File: config.mk
export PLATFORM = ihp-sg13g2
export DESIGN_NAME = apb_master_arb
export DESIGN_NICKNAME = d
export VERILOG_FILES = /design/src/rtl/apb_master_arb.sv
export SDC_FILE = /design/constraint.sdc
export NUM_CORES = 1
export LEC_CHECK = 0
export ABC_AREA = 0
export BUFFER_PORTS_ARGS = -buffer_cell sg13g2_buf_2
export CAP_MARGIN = 20
export CELL_PAD_IN_SITES_DETAIL_PLACEMENT = 0
export CELL_PAD_IN_SITES_GLOBAL_PLACEMENT = 1
export CORE_MARGIN = 20
export CORE_UTILIZATION = 39
export CTS_BUF_LIST = sg13g2_buf_2 sg13g2_buf_4 sg13g2_buf_8
export DETAILED_ROUTE_END_ITERATION = 7
export PLACE_DENSITY = 0.9
export RECOVER_POWER = 25
export SYNTH_ARGS = -nofsm -noshare
export SYNTH_HDL_FRONTEND = slang
export SYNTH_SLANG_ARGS = --single-unit
export TNS_END_PERCENT = 50
File: constraint.sdc
create_clock -name PCLK -period 2.4 [get_ports PCLK]
set_clock_uncertainty 0.15 [all_clocks]
set_input_delay 0.24 -clock PCLK [delete_from_list [all_inputs] [get_ports PCLK]]
set_output_delay 0.24 -clock PCLK [all_outputs]
set_load 0.005 [all_outputs]
File: src/rtl/apb_master_arb.sv
// apb_master_arb: round-robin arbiter that shares one APB master port among
// NUM_REQ local requesters and sequences each accepted request through the
// APB SETUP/ACCESS phases, returning read data to the winning requester.
//
// Optional build feature: define APB_ARB_TIMEOUT_EN to bound the ACCESS phase
// to TIMEOUT_CYCLES cycles. A timed-out transfer completes with rsp_err=1 and
// rsp_rdata=0. Without the macro, ACCESS waits for PREADY forever and rsp_err
// is tied low.
//
// Handshake semantics (requester side): a request transfers on a rising PCLK
// edge where req_valid[i] & req_ready[i] are both 1. req_ready is asserted
// combinationally, one-hot, only at a grant point (IDLE, or ACCESS with
// PREADY=1), and only to the round-robin winner. A requester holds req_valid
// and its payload stable until it sees req_ready. rsp_valid[i] is a one-cycle
// pulse with no back-pressure; rsp_rdata/rsp_err are meaningful only with it.

module apb_master_arb #(
  parameter int NUM_REQ        = 2,
  parameter int ADDR_WIDTH     = 32,
  parameter int DATA_WIDTH     = 32,
  parameter int TIMEOUT_CYCLES = 16
) (
  input  logic                          PCLK,
  input  logic                          PRESETn,
  input  logic [NUM_REQ-1:0]            req_valid,
  output logic [NUM_REQ-1:0]            req_ready,
  input  logic [NUM_REQ*ADDR_WIDTH-1:0] req_addr,
  input  logic [NUM_REQ-1:0]            req_write,
  input  logic [NUM_REQ*DATA_WIDTH-1:0] req_wdata,
  output logic [NUM_REQ-1:0]            rsp_valid,
  output logic [DATA_WIDTH-1:0]         rsp_rdata,
  output logic                          rsp_err,
  output logic [ADDR_WIDTH-1:0]         PADDR,
  output logic                          PWRITE,
  output logic                          PSEL,
  output logic                          PENABLE,
  output logic [DATA_WIDTH-1:0]         PWDATA,
  input  logic [DATA_WIDTH-1:0]         PRDATA,
  input  logic                          PREADY,
  output logic [1:0]                    state_dbg
);

  localparam int IDX_W = (NUM_REQ > 1) ? $clog2(NUM_REQ) : 1;
  localparam int CND_W = IDX_W + 1;

  typedef enum logic [1:0] {
    IDLE   = 2'd0,
    SETUP  = 2'd1,
    ACCESS = 2'd2
  } state_t;

  state_t             state;
  state_t             state_nxt;

  logic [IDX_W-1:0]   last_grant;
  logic [IDX_W-1:0]   owner;

  logic               gnt_found;
  logic [IDX_W-1:0]   gnt_idx;
  logic [CND_W-1:0]   cand;

  logic               grant_pt;
  logic               grant_hs;
  logic               complete;
  logic               timeout_hit;

  logic [ADDR_WIDTH-1:0] sel_addr;
  logic [DATA_WIDTH-1:0] sel_wdata;
  logic                  sel_write;

  // Round-robin search: first valid requester starting after last_grant.
  always_comb begin
    gnt_found = 1'b0;
    gnt_idx   = '0;
    cand      = '0;
    for (int k = 0; k < NUM_REQ; k++) begin
      cand = {1'b0, last_grant} + CND_W'(k) + CND_W'(1);
      if (cand >= CND_W'(NUM_REQ)) begin
        cand = cand - CND_W'(NUM_REQ);
      end
      if (!gnt_found && req_valid[cand[IDX_W-1:0]]) begin
        gnt_found = 1'b1;
        gnt_idx   = cand[IDX_W-1:0];
      end
    end
  end

  // Payload of the current round-robin winner.
  always_comb begin
    sel_addr  = req_addr[ADDR_WIDTH*gnt_idx +: ADDR_WIDTH];
    sel_wdata = req_wdata[DATA_WIDTH*gnt_idx +: DATA_WIDTH];
    sel_write = req_write[gnt_idx];
  end

  // Grant point: idle, or the completing ACCESS cycle (back-to-back transfers).
  always_comb begin
    complete  = (state == ACCESS) && PREADY;
    grant_pt  = (state == IDLE) || complete;
    grant_hs  = grant_pt && gnt_found;
    req_ready = '0;
    if (grant_hs) begin
      req_ready[gnt_idx] = 1'b1;
    end
  end

  // FSM state register.
  always_ff @(posedge PCLK or negedge PRESETn) begin
    if (!PRESETn) begin
      state <= IDLE;
    end else begin
      state <= state_nxt;
    end
  end

  // FSM next-state logic.
  always_comb begin
    state_nxt = state;
    unique case (state)
      IDLE: begin
        if (grant_hs) begin
          state_nxt = SETUP;
        end
      end
      SETUP: begin
        state_nxt = ACCESS;
      end
      ACCESS: begin
        if (PREADY) begin
          state_nxt = gnt_found ? SETUP : IDLE;
        end else if (timeout_hit) begin
          state_nxt = IDLE;
        end
      end
      default: begin
        state_nxt = IDLE;
      end
    endcase
  end

  // FSM outputs: APB phase strobes decoded from the registered state.
  always_comb begin
    PSEL      = (state == SETUP) || (state == ACCESS);
    PENABLE   = (state == ACCESS);
    state_dbg = state;
  end

  // Transfer latch: capture the winner's payload on the handshake edge.
  // PADDR/PWDATA keep their last value when idle; PSEL alone marks validity.
  always_ff @(posedge PCLK or negedge PRESETn) begin
    if (!PRESETn) begin
      PADDR      <= '0;
      PWRITE     <= 1'b0;
      PWDATA     <= '0;
      owner      <= '0;
      last_grant <= IDX_W'(NUM_REQ - 1);
    end else if (grant_hs) begin
      PADDR      <= sel_addr;
      PWRITE     <= sel_write;
      PWDATA     <= sel_wdata;
      owner      <= gnt_idx;
      last_grant <= gnt_idx;
    end
  end

  // Completion pulse to the owner; read data is returned only for reads.
  always_ff @(posedge PCLK or negedge PRESETn) begin
    if (!PRESETn) begin
      rsp_valid <= '0;
      rsp_rdata <= '0;
    end else begin
      rsp_valid <= '0;
      if (complete) begin
        rsp_valid[owner] <= 1'b1;
        rsp_rdata        <= PWRITE ? '0 : PRDATA;
      end else if (timeout_hit) begin
        rsp_valid[owner] <= 1'b1;
        rsp_rdata        <= '0;
      end
    end
  end

`ifdef APB_ARB_TIMEOUT_EN
  localparam int CNT_W = $clog2(TIMEOUT_CYCLES + 1);

  logic [CNT_W-1:0] to_cnt;

  // Count ACCESS cycles; the count restarts from zero on every ACCESS entry.
  always_ff @(posedge PCLK or negedge PRESETn) begin
    if (!PRESETn) begin
      to_cnt <= '0;
    end else if (state == ACCESS) begin
      to_cnt <= to_cnt + CNT_W'(1);
    end else begin
      to_cnt <= '0;
    end
  end

  // The last allowed ACCESS cycle without PREADY forces completion.
  assign timeout_hit = (state == ACCESS) && !PREADY &&
                       (to_cnt == CNT_W'(TIMEOUT_CYCLES - 1));

  // Error flag accompanies the forced-completion pulse only.
  always_ff @(posedge PCLK or negedge PRESETn) begin
    if (!PRESETn) begin
      rsp_err <= 1'b0;
    end else begin
      rsp_err <= timeout_hit;
    end
  end
`else
  // TIMEOUT_CYCLES is a positive count, so this never fires: ACCESS waits
  // for PREADY indefinitely in this build.
  assign timeout_hit = (TIMEOUT_CYCLES < 0);
  assign rsp_err     = 1'b0;
`endif

endmodule

==> results of run 1 <==
Yosys cell counts:
| library cell | count |
|---|---|
| and2_1 | 2 |
| and3_1 | 1 |
| mux2_1 | 1 |
| dfrbpq_1 | 103 |
| or2_1 | 1 |
| nand2b_1 | 1 |
| buf_1 | 25 |
| buf_2 | 5 |
| nor2_1 | 3 |
| nand2_2 | 3 |
| nor2b_2 | 1 |
| o21ai_1 | 97 |
| tielo | 1 |
| nor2b_1 | 1 |
| buf_8 | 5 |
| nand3b_1 | 65 |
| a22oi_1 | 66 |
| buf_4 | 12 |
| nand2b_2 | 1 |
| a21o_1 | 1 |
| inv_1 | 67 |
| nand2_1 | 65 |
| inv_2 | 1 |
| a21oi_2 | 1 |
critical path: cells and delay by family (launching register included):
family	cells	cell delay [ns]
flops	1	0.20
simple gates	2	0.32
compound gates	1	0.20
buf+inv	2	0.19
power breakdown:
part / internal, mW / total (mW) / switching (mW)
clock: 0.528 / 0.950 / 0.422
combinational: 0.831 / 1.86 / 1.03
sequential: 3.33 / 3.58 / 0.254
per-layer routing:
metal | global-route usage | wire (microns) | up-vias | part of all wire
Metal3 | 0.1562 | 12440 | 98 | 0.48
Metal5 | 0 | 0 | - | 0
Metal2 | 0.2150 | 12850 | 2231 | 0.50
Metal4 | 0 | 498 | 0 | 0.019
Metal1 | - | - | 2535 | -
path summary, 6_finish.rpt:
path                       slack (ns)       endpoint    startpoint  depth (start not counted)
max                              0.86   req_ready[0]  state_dbg[1]                          5
min                              0.03   rsp_rdata[2]     PRDATA[2]                          3
max reg2reg                      0.94  rsp_rdata[12]  state_dbg[1]                          6
min reg2reg                      0.11   rsp_valid[0]         owner                          1
max in group asynchronous        1.25  rsp_rdata[27]       PRESETn                          4
min in group asynchronous        0.14      PADDR[19]       PRESETn                          1
registers in the layout, summed over array words and instances, names as in the netlist:
register    count
PADDR          32
PWDATA         32
PWRITE          1
last_grant      1
owner           1
rsp_rdata      32
rsp_valid       2
state_dbg       2
final cells by class:
cell class / count / area (sq um) / area share
clock buffers: 17 / 401.0 / 0.03345
clock inverters: 9 / 48.99 / 0.004087
tie cells: 1 / 7.258 / 0.0006054
flip-flops and latches: 103 / 5046 / 0.4209
repair buffers: 351 / 3041 / 0.2537
multi-input cells: 310 / 3072 / 0.2562
inverters: 68 / 372.0 / 0.03103
kinds of logic (layout without fill, tap and decap cells):
logic type | count (synthesis) | count (layout)
simple gates | 144 | 144
buf+inv | 115 | 445
compound gates | 165 | 165
mux | 1 | 1
other cells | 1 | 1
flops | 103 | 103
==> results.yml, run 1 <==
route:
  ant_nets: 0
  wire_per_inst_microns: 30.02
  via_count: 4864
  drtIter0Drc: 193
  viasPerCell: 5.662
  dr.pass1.iters: 4
  drc: 0
  routed_wl_mm: 25.79
finish:
  final_cell_area_sq_um: 11990
  final_cell_mix: "272 x buf_2, 103 x dfrbpq_1, 97 x o21ai_1, 79 x buf_1, 76 x inv_1"
  finalNonFillerCells: 859
  final_util: 0.5361
  final_common_cell: "buf_2"
  antenna_cells: 0
  fin_nets: 1019
  drive_gt1_frac: 0.3423
  fill_cells: 1313
  area_delta_synth_final_pct: 32.83
clocking:
  cts_setup_buffers: 0
  cts-root-buf: "buf_8"
  htree_levels: 4
  worstSkewPairLatency_ns: 0.23
  cts_resized: 0
  cts_tree: "built"
  clk_pin_slew_ns: 0.03
  cts.path.max_buffers: 2
  cts_sinks: 103
  cts_buffers: 17
  holdBufCountCts: 0
critical_path:
  cp_slowest_cell: "nand2b_2"
  path_max_fanout: 8
  worstPathRequired_ns: 2.01
  worst_setup_path_end_kind: "output port"
  critPathMaxStageDelay_ns: 0.21
  cp.arrival_ns: 1.15
  criticalPathCategory: "flip-flop to output port"
  startpoint_type: "flip-flop"
  crit_chain: "a21oi_1 -> nand2b_2 -> inv_1 -> and2_1 -> buf_2"
sta:
  finalCritPeriodShare: 0.6396
  finalHoldViolCount: 0
  final_max_slew_viol_count: 0
  setup_tns_ns: 0
  drv_fanout: 1
  finalSetupViolCount: 0
  max_slew_margin: 0.9084
  rsz0062_at_grt: "no"
  tightest_slew_ns: 0.2296
  max_freq_ghz: 0.6515
  setup_ws_ns: 0.8650
  final.min_clock_period_ns: 1.535
  whs_ns: 0.03328
run_status:
  violations: "max-fanout violations"
  status: "finished, violations left"
die:
  fp.dieW_microns: 192.1
  num_rows: 39
  n_tap_cell: 0
  ioPinCount: 273
  core_sq_um: 22360
  start_util: 0.4036
  die_h_microns: 192.1
  dieArea_sq_um: 36910
pwr:
  vdd_drop_max_mv: 10.27
  p_total_mw: 6.396
  p_per_area_nw_per_um2: 533.5
  power.leakage_nw: 714.3
global_routing:
  grt_max_degree: 17
  grt_pass1_wl_mm: 37.68
  grt_pass1_vias: 5165
  antenna_found_initial: 0
  grt_overflow_total: 0
  grtUsageTotal: 0.09127
placed_design:
  place_area_sq_um: 11550
  pre_cts_slack_ns: 0.8347
  io_buffer_count: 271
  hpwl_mm: 21.92
  placed_cells: 833
  place_congestion: 0.6207
synth:
  postSynthCellCount: 529
  syn-num-nets: 696
  synthXorXnorAreaFrac: 0
  synthMuxAreaShare: 0.002011
  synth_area_sq_um: 9025
  synth_compound_area_frac: 0.1799
  yosysTopAreaCellShare: 0.5593
  ys_seq_elements: 103
  post_synth_and_or_nand_nor_area_fraction: 0.1593
  syn_area_per_cell_sq_um: 17.06
  synth_comb_area_leader: "compound AO/OA/AOI/OAI gates"
  synth_top_area_cell: "dfrbpq_1"
  synthTopCellsByArea: "dfrbpq_1 56%, o21ai_1 9.8%, nand3b_1 9.2%, a22oi_1 7.9%, nand2_1 5.2%"
  seq_area_frac_synth: 0.5593
  yosys_warnings: 1
  yosys.cell_types.count: 24
hold_path:
  min-delay-path-class: "input pin to flip-flop"
job:
  cap_violations: 0
(Power assumes the default switching activity.)
==> run 2: changes to the inputs <==
CORE_UTILIZATION = 37   (was 39)
PLACE_DENSITY = 0.86   (was 0.9)
clock period = 1.5 ns   (was 2.4 ns; I/O delays follow)
==> run 2 against run 1 <==
  * Final area is 8.6% higher
  * Global-route usage increased by 0.30 points
  * Routed wire length is 7.4% higher
  * First-iteration DRC count increased by 21%
  * Sequential share of layout area fell by 3.3 points
  * Register-to-register slack lost 0.72 ns
  * Via count grew 8.1%
  * Worst hold slack got worse by 0.022 ns
  * Combinational power rose by 71%
  * The flow still finishes with violations (max-fanout violations)
  * Largest power group unchanged
  * Utilization up 1.6 points
  * Highest routed layer is now Metal5
  * Critical path depth unchanged
==> results.yml, run 2 (synthesis results as in run 1) <==
finish:
  fin_nets: 1086
  final_common_cell: "buf_2"
  final_cell_mix: "279 x buf_2, 103 x dfrbpq_1, 97 x o21ai_1, 81 x buf_1, 76 x inv_1"
  antenna_cells: 0
  area_delta_synth_final_pct: 44.31
  largestRegisters: "PADDR x32, PWDATA x32, rsp_rdata x32"
  drive_gt1_frac: 0.3315
  fill_cells: 1292
route:
  dr.pass1.iters: 5
  drc: 0
  routed_wl_mm: 27.70
  wire_per_inst_microns: 29.92
  viasPerCell: 5.678
  drtIter0Drc: 234
  ant_nets: 0
  via_count: 5258
sta:
  rsz0062_at_grt: "no"
  setup_ws_ns: 0.1277
  finalSetupViolCount: 0
  max_freq_ghz: 0.7287
  setup_tns_ns: 0
  drv_fanout: 1
  final.min_clock_period_ns: 1.372
  tightest_slew_ns: 0.2464
  max_slew_margin: 0.9017
  finalHoldViolCount: 0
  finalCritPeriodShare: 0.9148
  final_max_slew_viol_count: 0
clocking:
  cts_setup_buffers: 0
  cts.path.max_buffers: 2
  cts_tree: "built"
  htree_levels: 4
  cts_buffers: 17
  cts_sinks: 103
  clk_pin_slew_ns: 0.03
  worstSkewPairLatency_ns: 0.23
  cts-root-buf: "buf_8"
critical_path:
  critPathMaxStageDelay_ns: 0.21
  startpoint_type: "flip-flop"
  reg2reg_from: "state_dbg[1]"
  cp_slowest_cell: "dfrbpq_1"
  path_max_fanout: 8
  cp_common_cell: "buf_2"
  crit_chain: "a21oi_2 -> buf_2 -> buf_2 -> and3_1 -> buf_2"
  worstPathRequired_ns: 1.20
  cp_top_family: "buffers and inverters"
  criticalPathCategory: "flip-flop to output port"
  cp.arrival_ns: 1.07
  worst_setup_path_end_kind: "output port"
  critPathBufInv: 3
  crit_start: "state_dbg[0]"
placed_design:
  pre_cts_slack_ns: 0.2062
  place_congestion: 0.6333
  hpwl_mm: 22.24
  io_buffer_count: 271
die:
  die_h_microns: 196.2
  num_rows: 40
  n_tap_cell: 0
  ioPinCount: 273
  core_sq_um: 23590
  start_util: 0.3826
  dieArea_sq_um: 38480
  fp.dieW_microns: 196.2
global_routing:
  grt_pass1_wl_mm: 41.10
  antenna_found_initial: 0
  grt_max_degree: 17
  grt_pass1_vias: 5551
  grtUsageTotal: 0.09424
  grt_overflow_total: 0
pwr:
  p_per_area_nw_per_um2: 803.2
  p_int_mw: 7.640
  seqPwrFrac: 0.549
  power.leakage_nw: 758.6
  vdd_drop_max_mv: 6.644
  switchingPower_mw: 2.820
  p_total_mw: 10.46
  power_frac_comb: 0.304
  clkPwrFrac: 0.146
  p_sw_frac: 0.2696
run_status:
  status: "finished, violations left"
  violations: "max-fanout violations"
job:
  cap_violations: 0
hold_path:
  min-delay-start: "req_valid[1]"
  min-delay-path-class: "input pin to flip-flop"
run 2: cell count changes in the layout (fill, tap and decap cells not counted):
cell / delta
buf_1: +2
buf_2: +7
buf_8: +1
nor2b_2: +1
dlygate4sd3_1: +54
a21oi_2: +1
a21oi_1: -1
nor2b_1: -1
buf_4: +3
run 2: stage by stage:
stage	hold slack, ns	utilization	std cells	instance area, sq um
floorplan	0.08203	-	529	9025
global placement	0.09863	0.4965	846	11710
detailed placement	0.1151	0.4965	846	11710
CTS	0.00005410	0.5530	926	13040
global route	0.002394	0.5522	926	13020
finish	0.01119	0.5522	926	13020
run 2: layer usage:
| metal | wire length, microns | vias to the layer above | global-route usage |
|---|---|---|---|
| Metal4 | 401 | 2 | 0.0008030 |
| Metal2 | 13900 | 2490 | 0.2220 |
| Metal3 | 13390 | 88 | 0.1607 |
| Metal5 | 9 | - | 0 |
| Metal1 | - | 2678 | - |
run 2: area by class of cell:
class / instances / area (sq um) / share of cell area
Clock buffer: 17 / 401.0 / 0.03079
Inverter: 68 / 372.0 / 0.02856
Clock inverter: 9 / 48.99 / 0.003761
Tie cell: 1 / 7.258 / 0.0005573
Timing Repair Buffer: 418 / 4068 / 0.3123
Multi-Input combinational cell: 310 / 3081 / 0.2366
Sequential cell: 103 / 5046 / 0.3874
run 2: what timing repair did:
action	in CTS	in global routing
gates resized for setup	0	1
endpoints found under the hold margin	54	0
hold buffers	54	0
endpoints found under the setup margin	0	1
run 2: path summary, 6_finish.rpt:
path / endpoint / slack (ns) / cells after the start
worst min register to register: rsp_valid[0] / 0.12 / 1
min in group asynchronous: PWDATA[1] / 0.20 / 2
worst min-delay path: owner / 0.01 / 3
worst max register to register: rsp_rdata[13] / 0.22 / 5
max in group asynchronous: PWDATA[26] / 0.57 / 3
worst max-delay path: req_ready[1] / 0.13 / 5
run 2: power groups by stage:
stage | logic (mW) | registers (mW) | clock network [mW]
after floorplan | 1.39 | 5.71 | 0
after global placement | 3.00 | 5.74 | 0
after detailed placement | 3.08 | 5.78 | 0
after CTS | 3.17 | 5.75 | 1.56
after global routing | 3.50 | 5.83 | 1.65
final | 3.18 | 5.75 | 1.53
run 2: worst reg2reg max path: stages (launching register included):
cell and delay, ns:
dfrbpq_1 0.22, nor2b_2 0.18, nand2_2 0.16, buf_2 0.14, buf_1 0.15, o21ai_1 0.14
==> run 3: changes to the inputs <==
ABC_AREA = 1   (was 0)
==> run 3 against run 2 <==
  * The flow still finishes with violations (max-fanout violations)
  * Routed wire length grew 1.6%
  * Clock power is essentially flat
  * Total power grew 2.6%
  * Final area grew 4.4%
  * Synthesized cell count grew 26%
  * Critical path type unchanged
  * Critical endpoint is now req_ready[0]
  * Largest cell class unchanged
  * Largest power group unchanged
==> results.yml, run 3 <==
clocking:
  worstSkewPairLatency_ns: 0.23
  htree_levels: 4
  cts_buffers: 17
  cts-root-buf: "buf_8"
  cts.path.max_buffers: 2
  cts_sinks: 103
  cts_setup_buffers: 0
  clk_pin_slew_ns: 0.03
  cts_tree: "built"
synth:
  synth-main-ff-cell: "dfrbpq_1"
  synth_area_sq_um: 9772
  synth_commonest_cells: "326 x nand2_1, 103 x dfrbpq_1, 97 x nand3_1"
  yosysTopAreaCellShare: 0.5163
  synthMuxAreaShare: 0
  syn-num-nets: 832
  synthTopCellsByArea: "dfrbpq_1 52%, nand2_1 24%, nand3_1 9.0%, buf_8 4.6%, o21ai_1 3.1%"
  synth_top_area_cell: "dfrbpq_1"
  yosys.cell_types.count: 20
  yosys_warnings: 1
  synthXorXnorAreaFrac: 0.001485
  post_synth_and_or_nand_nor_area_fraction: 0.3452
  synth_compound_area_frac: 0.03342
  seq_area_frac_synth: 0.5163
  ys_seq_elements: 103
  yosys.cell_count.top_type: "nand2_1"
  synth_comb_area_leader: "simple AND/OR/NAND/NOR gates"
  syn_area_per_cell_sq_um: 14.70
  postSynthCellCount: 665
critical_path:
  criticalPathCategory: "flip-flop to output port"
  cp_common_cell: "buf_2"
  critPathBufInv: 2
  cp.arrival_ns: 1.03
  worst_setup_path_end_kind: "output port"
  crit_chain: "a21oi_1 -> nand2b_2 -> buf_2 -> nor2b_2 -> buf_2"
  reg2reg_from: "state_dbg[1]"
  critPathMaxStageDelay_ns: 0.23
  rrSetupSlack_ns: 0.24
  reg2regPathDepth: 8
  startpoint_type: "flip-flop"
  cp_top_family: "buffers and inverters"
  worstPathRequired_ns: 1.20
  cp_slowest_cell: "dfrbpq_1"
  timing.rr.end: "rsp_rdata[11]"
  path_max_fanout: 8
global_routing:
  grt_pass1_vias: 5754
  grt_pass1_wl_mm: 41.30
  antenna_found_initial: 0
  grt_max_degree: 17
  grt_overflow_total: 0
  grtUsageTotal: 0.09000
placed_design:
  hpwl_mm: 22.48
  place_congestion: 0.6364
  placed_cells: 981
  io_buffer_count: 271
  pre_cts_slack_ns: 0.2179
finish:
  final_common_cell: "nand2_1"
  finalNonFillerCells: 1061
  antenna_cells: 0
  final_cell_mix: "326 x nand2_1, 283 x buf_2, 103 x dfrbpq_1, 97 x nand3_1, 76 x buf_1"
  largestRegisters: "PADDR x32, PWDATA x32, rsp_rdata x32"
  drive_gt1_frac: 0.2997
  area_delta_synth_final_pct: 39.08
  fin_nets: 1221
hold_path:
  hold_end: "PADDR[9]"
  min-delay-start: "req_addr[9]"
  min-delay-path-class: "input pin to flip-flop"
  hold_path_depth: 5
route:
  drtIter0Drc: 256
  routed_wl_mm: 28.14
  via_count: 5461
  dr.pass1.iters: 4
  ant_nets: 0
  wire_per_inst_microns: 26.52
  viasPerCell: 5.147
  drc: 0
sta:
  rsz0062_at_grt: "no"
  finalSetupViolCount: 0
  finalCritPeriodShare: 0.8889
  finalHoldViolCount: 0
  max_slew_margin: 0.9015
  setup_ws_ns: 0.1667
  max_freq_ghz: 0.7500
  final_max_slew_viol_count: 0
  tightest_slew_ns: 0.2471
  final.min_clock_period_ns: 1.333
  drv_fanout: 1
  setup_tns_ns: 0
die:
  dieArea_sq_um: 41010
  fp.dieW_microns: 202.5
  n_tap_cell: 0
  start_util: 0.3794
  ioPinCount: 273
  core_sq_um: 25760
  num_rows: 42
  die_h_microns: 202.5
pwr:
  p_per_area_nw_per_um2: 790.0
  vdd_drop_max_mv: 16.18
  power.leakage_nw: 847.9
run_status:
  violations: "max-fanout violations"
  status: "finished, violations left"
job:
  cap_violations: 0
==> run 3: changes by cell type after synthesis, sizes merged, moves of 2 or more <==
cell | before | now
nand2 | 68 | 328
nand3 | 0 | 97
a22oi | 66 | 0
nand3b | 65 | 0
o21ai | 97 | 33
inv | 68 | 39
nor2 | 3 | 7
buf | 47 | 50
a21oi | 1 | 3
and2 | 2 | 0
==> run 3: logic make-up after synthesis <==
logic type	count (synthesis)
buffers and inverters	89
AND/OR/NAND/NOR	435
flip-flops	103
XOR/XNOR	1
other	1
AO/OA/AOI/OAI	36
==> run 3: worst min-delay path: stages <==
cell	delay, ns
buf_2	0.06
nand2_1	0.03
nand2_1	0.05
nand2_1	0.03
nand2_1	0.04
==> run 3: stage by stage <==
stage          cell area, sq um    util  total power, mW  hold slack (ns)
6_report                  13590  0.5277            10.74          0.01040
5_1_grt                   13590  0.5277            11.34         0.003122
4_1_cts                   13620  0.5288            10.81        0.0001697
3_5_place_dp              12290  0.4771            9.179          0.08631
3_3_place_gp              12290  0.4771            9.137          0.08517
2_1_floorplan              9772       -            7.520          0.08132
==> run 3: repair_timing <==
item / in CTS / in global routing
resized for setup: 0 / 1
hold buffers: 54 / 0
endpoints found under the hold margin: 52 / 0
setup endpoints to repair: 0 / 1
==> run 3: how the worst max path moves through the flow <==
stage          cells past startpoint    startpoint  slack (ns)            end
2_1_floorplan                      8  state_dbg[1]        0.52   rsp_rdata[0]
3_3_place_gp                       7  req_valid[1]        0.27       PADDR[3]
3_5_place_dp                       8  state_dbg[1]        0.22  rsp_rdata[11]
4_1_cts                            5  state_dbg[0]        0.08   req_ready[0]
5_1_grt                            5  state_dbg[0]        0.04   req_ready[0]
6_report                           5  state_dbg[0]        0.17   req_ready[0]
==> run 3: cell type report <==
| type | instances | area, sq um |
|---|---|---|
| Clock buffer | 17 | 401.0 |
| Timing Repair Buffer | 420 | 4157 |
| Clock inverter | 9 | 48.99 |
| Tie cell | 1 | 7.258 |
| Fill cell | 1513 | 12170 |
| Inverter | 39 | 217.7 |
| Multi-Input combinational cell | 472 | 3714 |
| Sequential cell | 103 | 5046 |
==> run 3: layer usage <==
layer | up-vias | GRT usage | share of wire | wire length (microns)
Metal5 | - | 0 | 0 | 0
Metal4 | 0 | 0 | 0.012 | 326
Metal3 | 60 | 0.1549 | 0.48 | 13460
Metal2 | 2457 | 0.2106 | 0.51 | 14350
Metal1 | 2944 | - | - | -
==> run 3: where the power goes <==
group / switching, mW / total (mW) / internal [mW]
Sequential: 0.421 / 5.89 / 5.47
Clock: 0.689 / 1.53 / 0.845
Combinational: 1.75 / 3.31 / 1.56
Total: 2.86 / 10.7 / 7.87
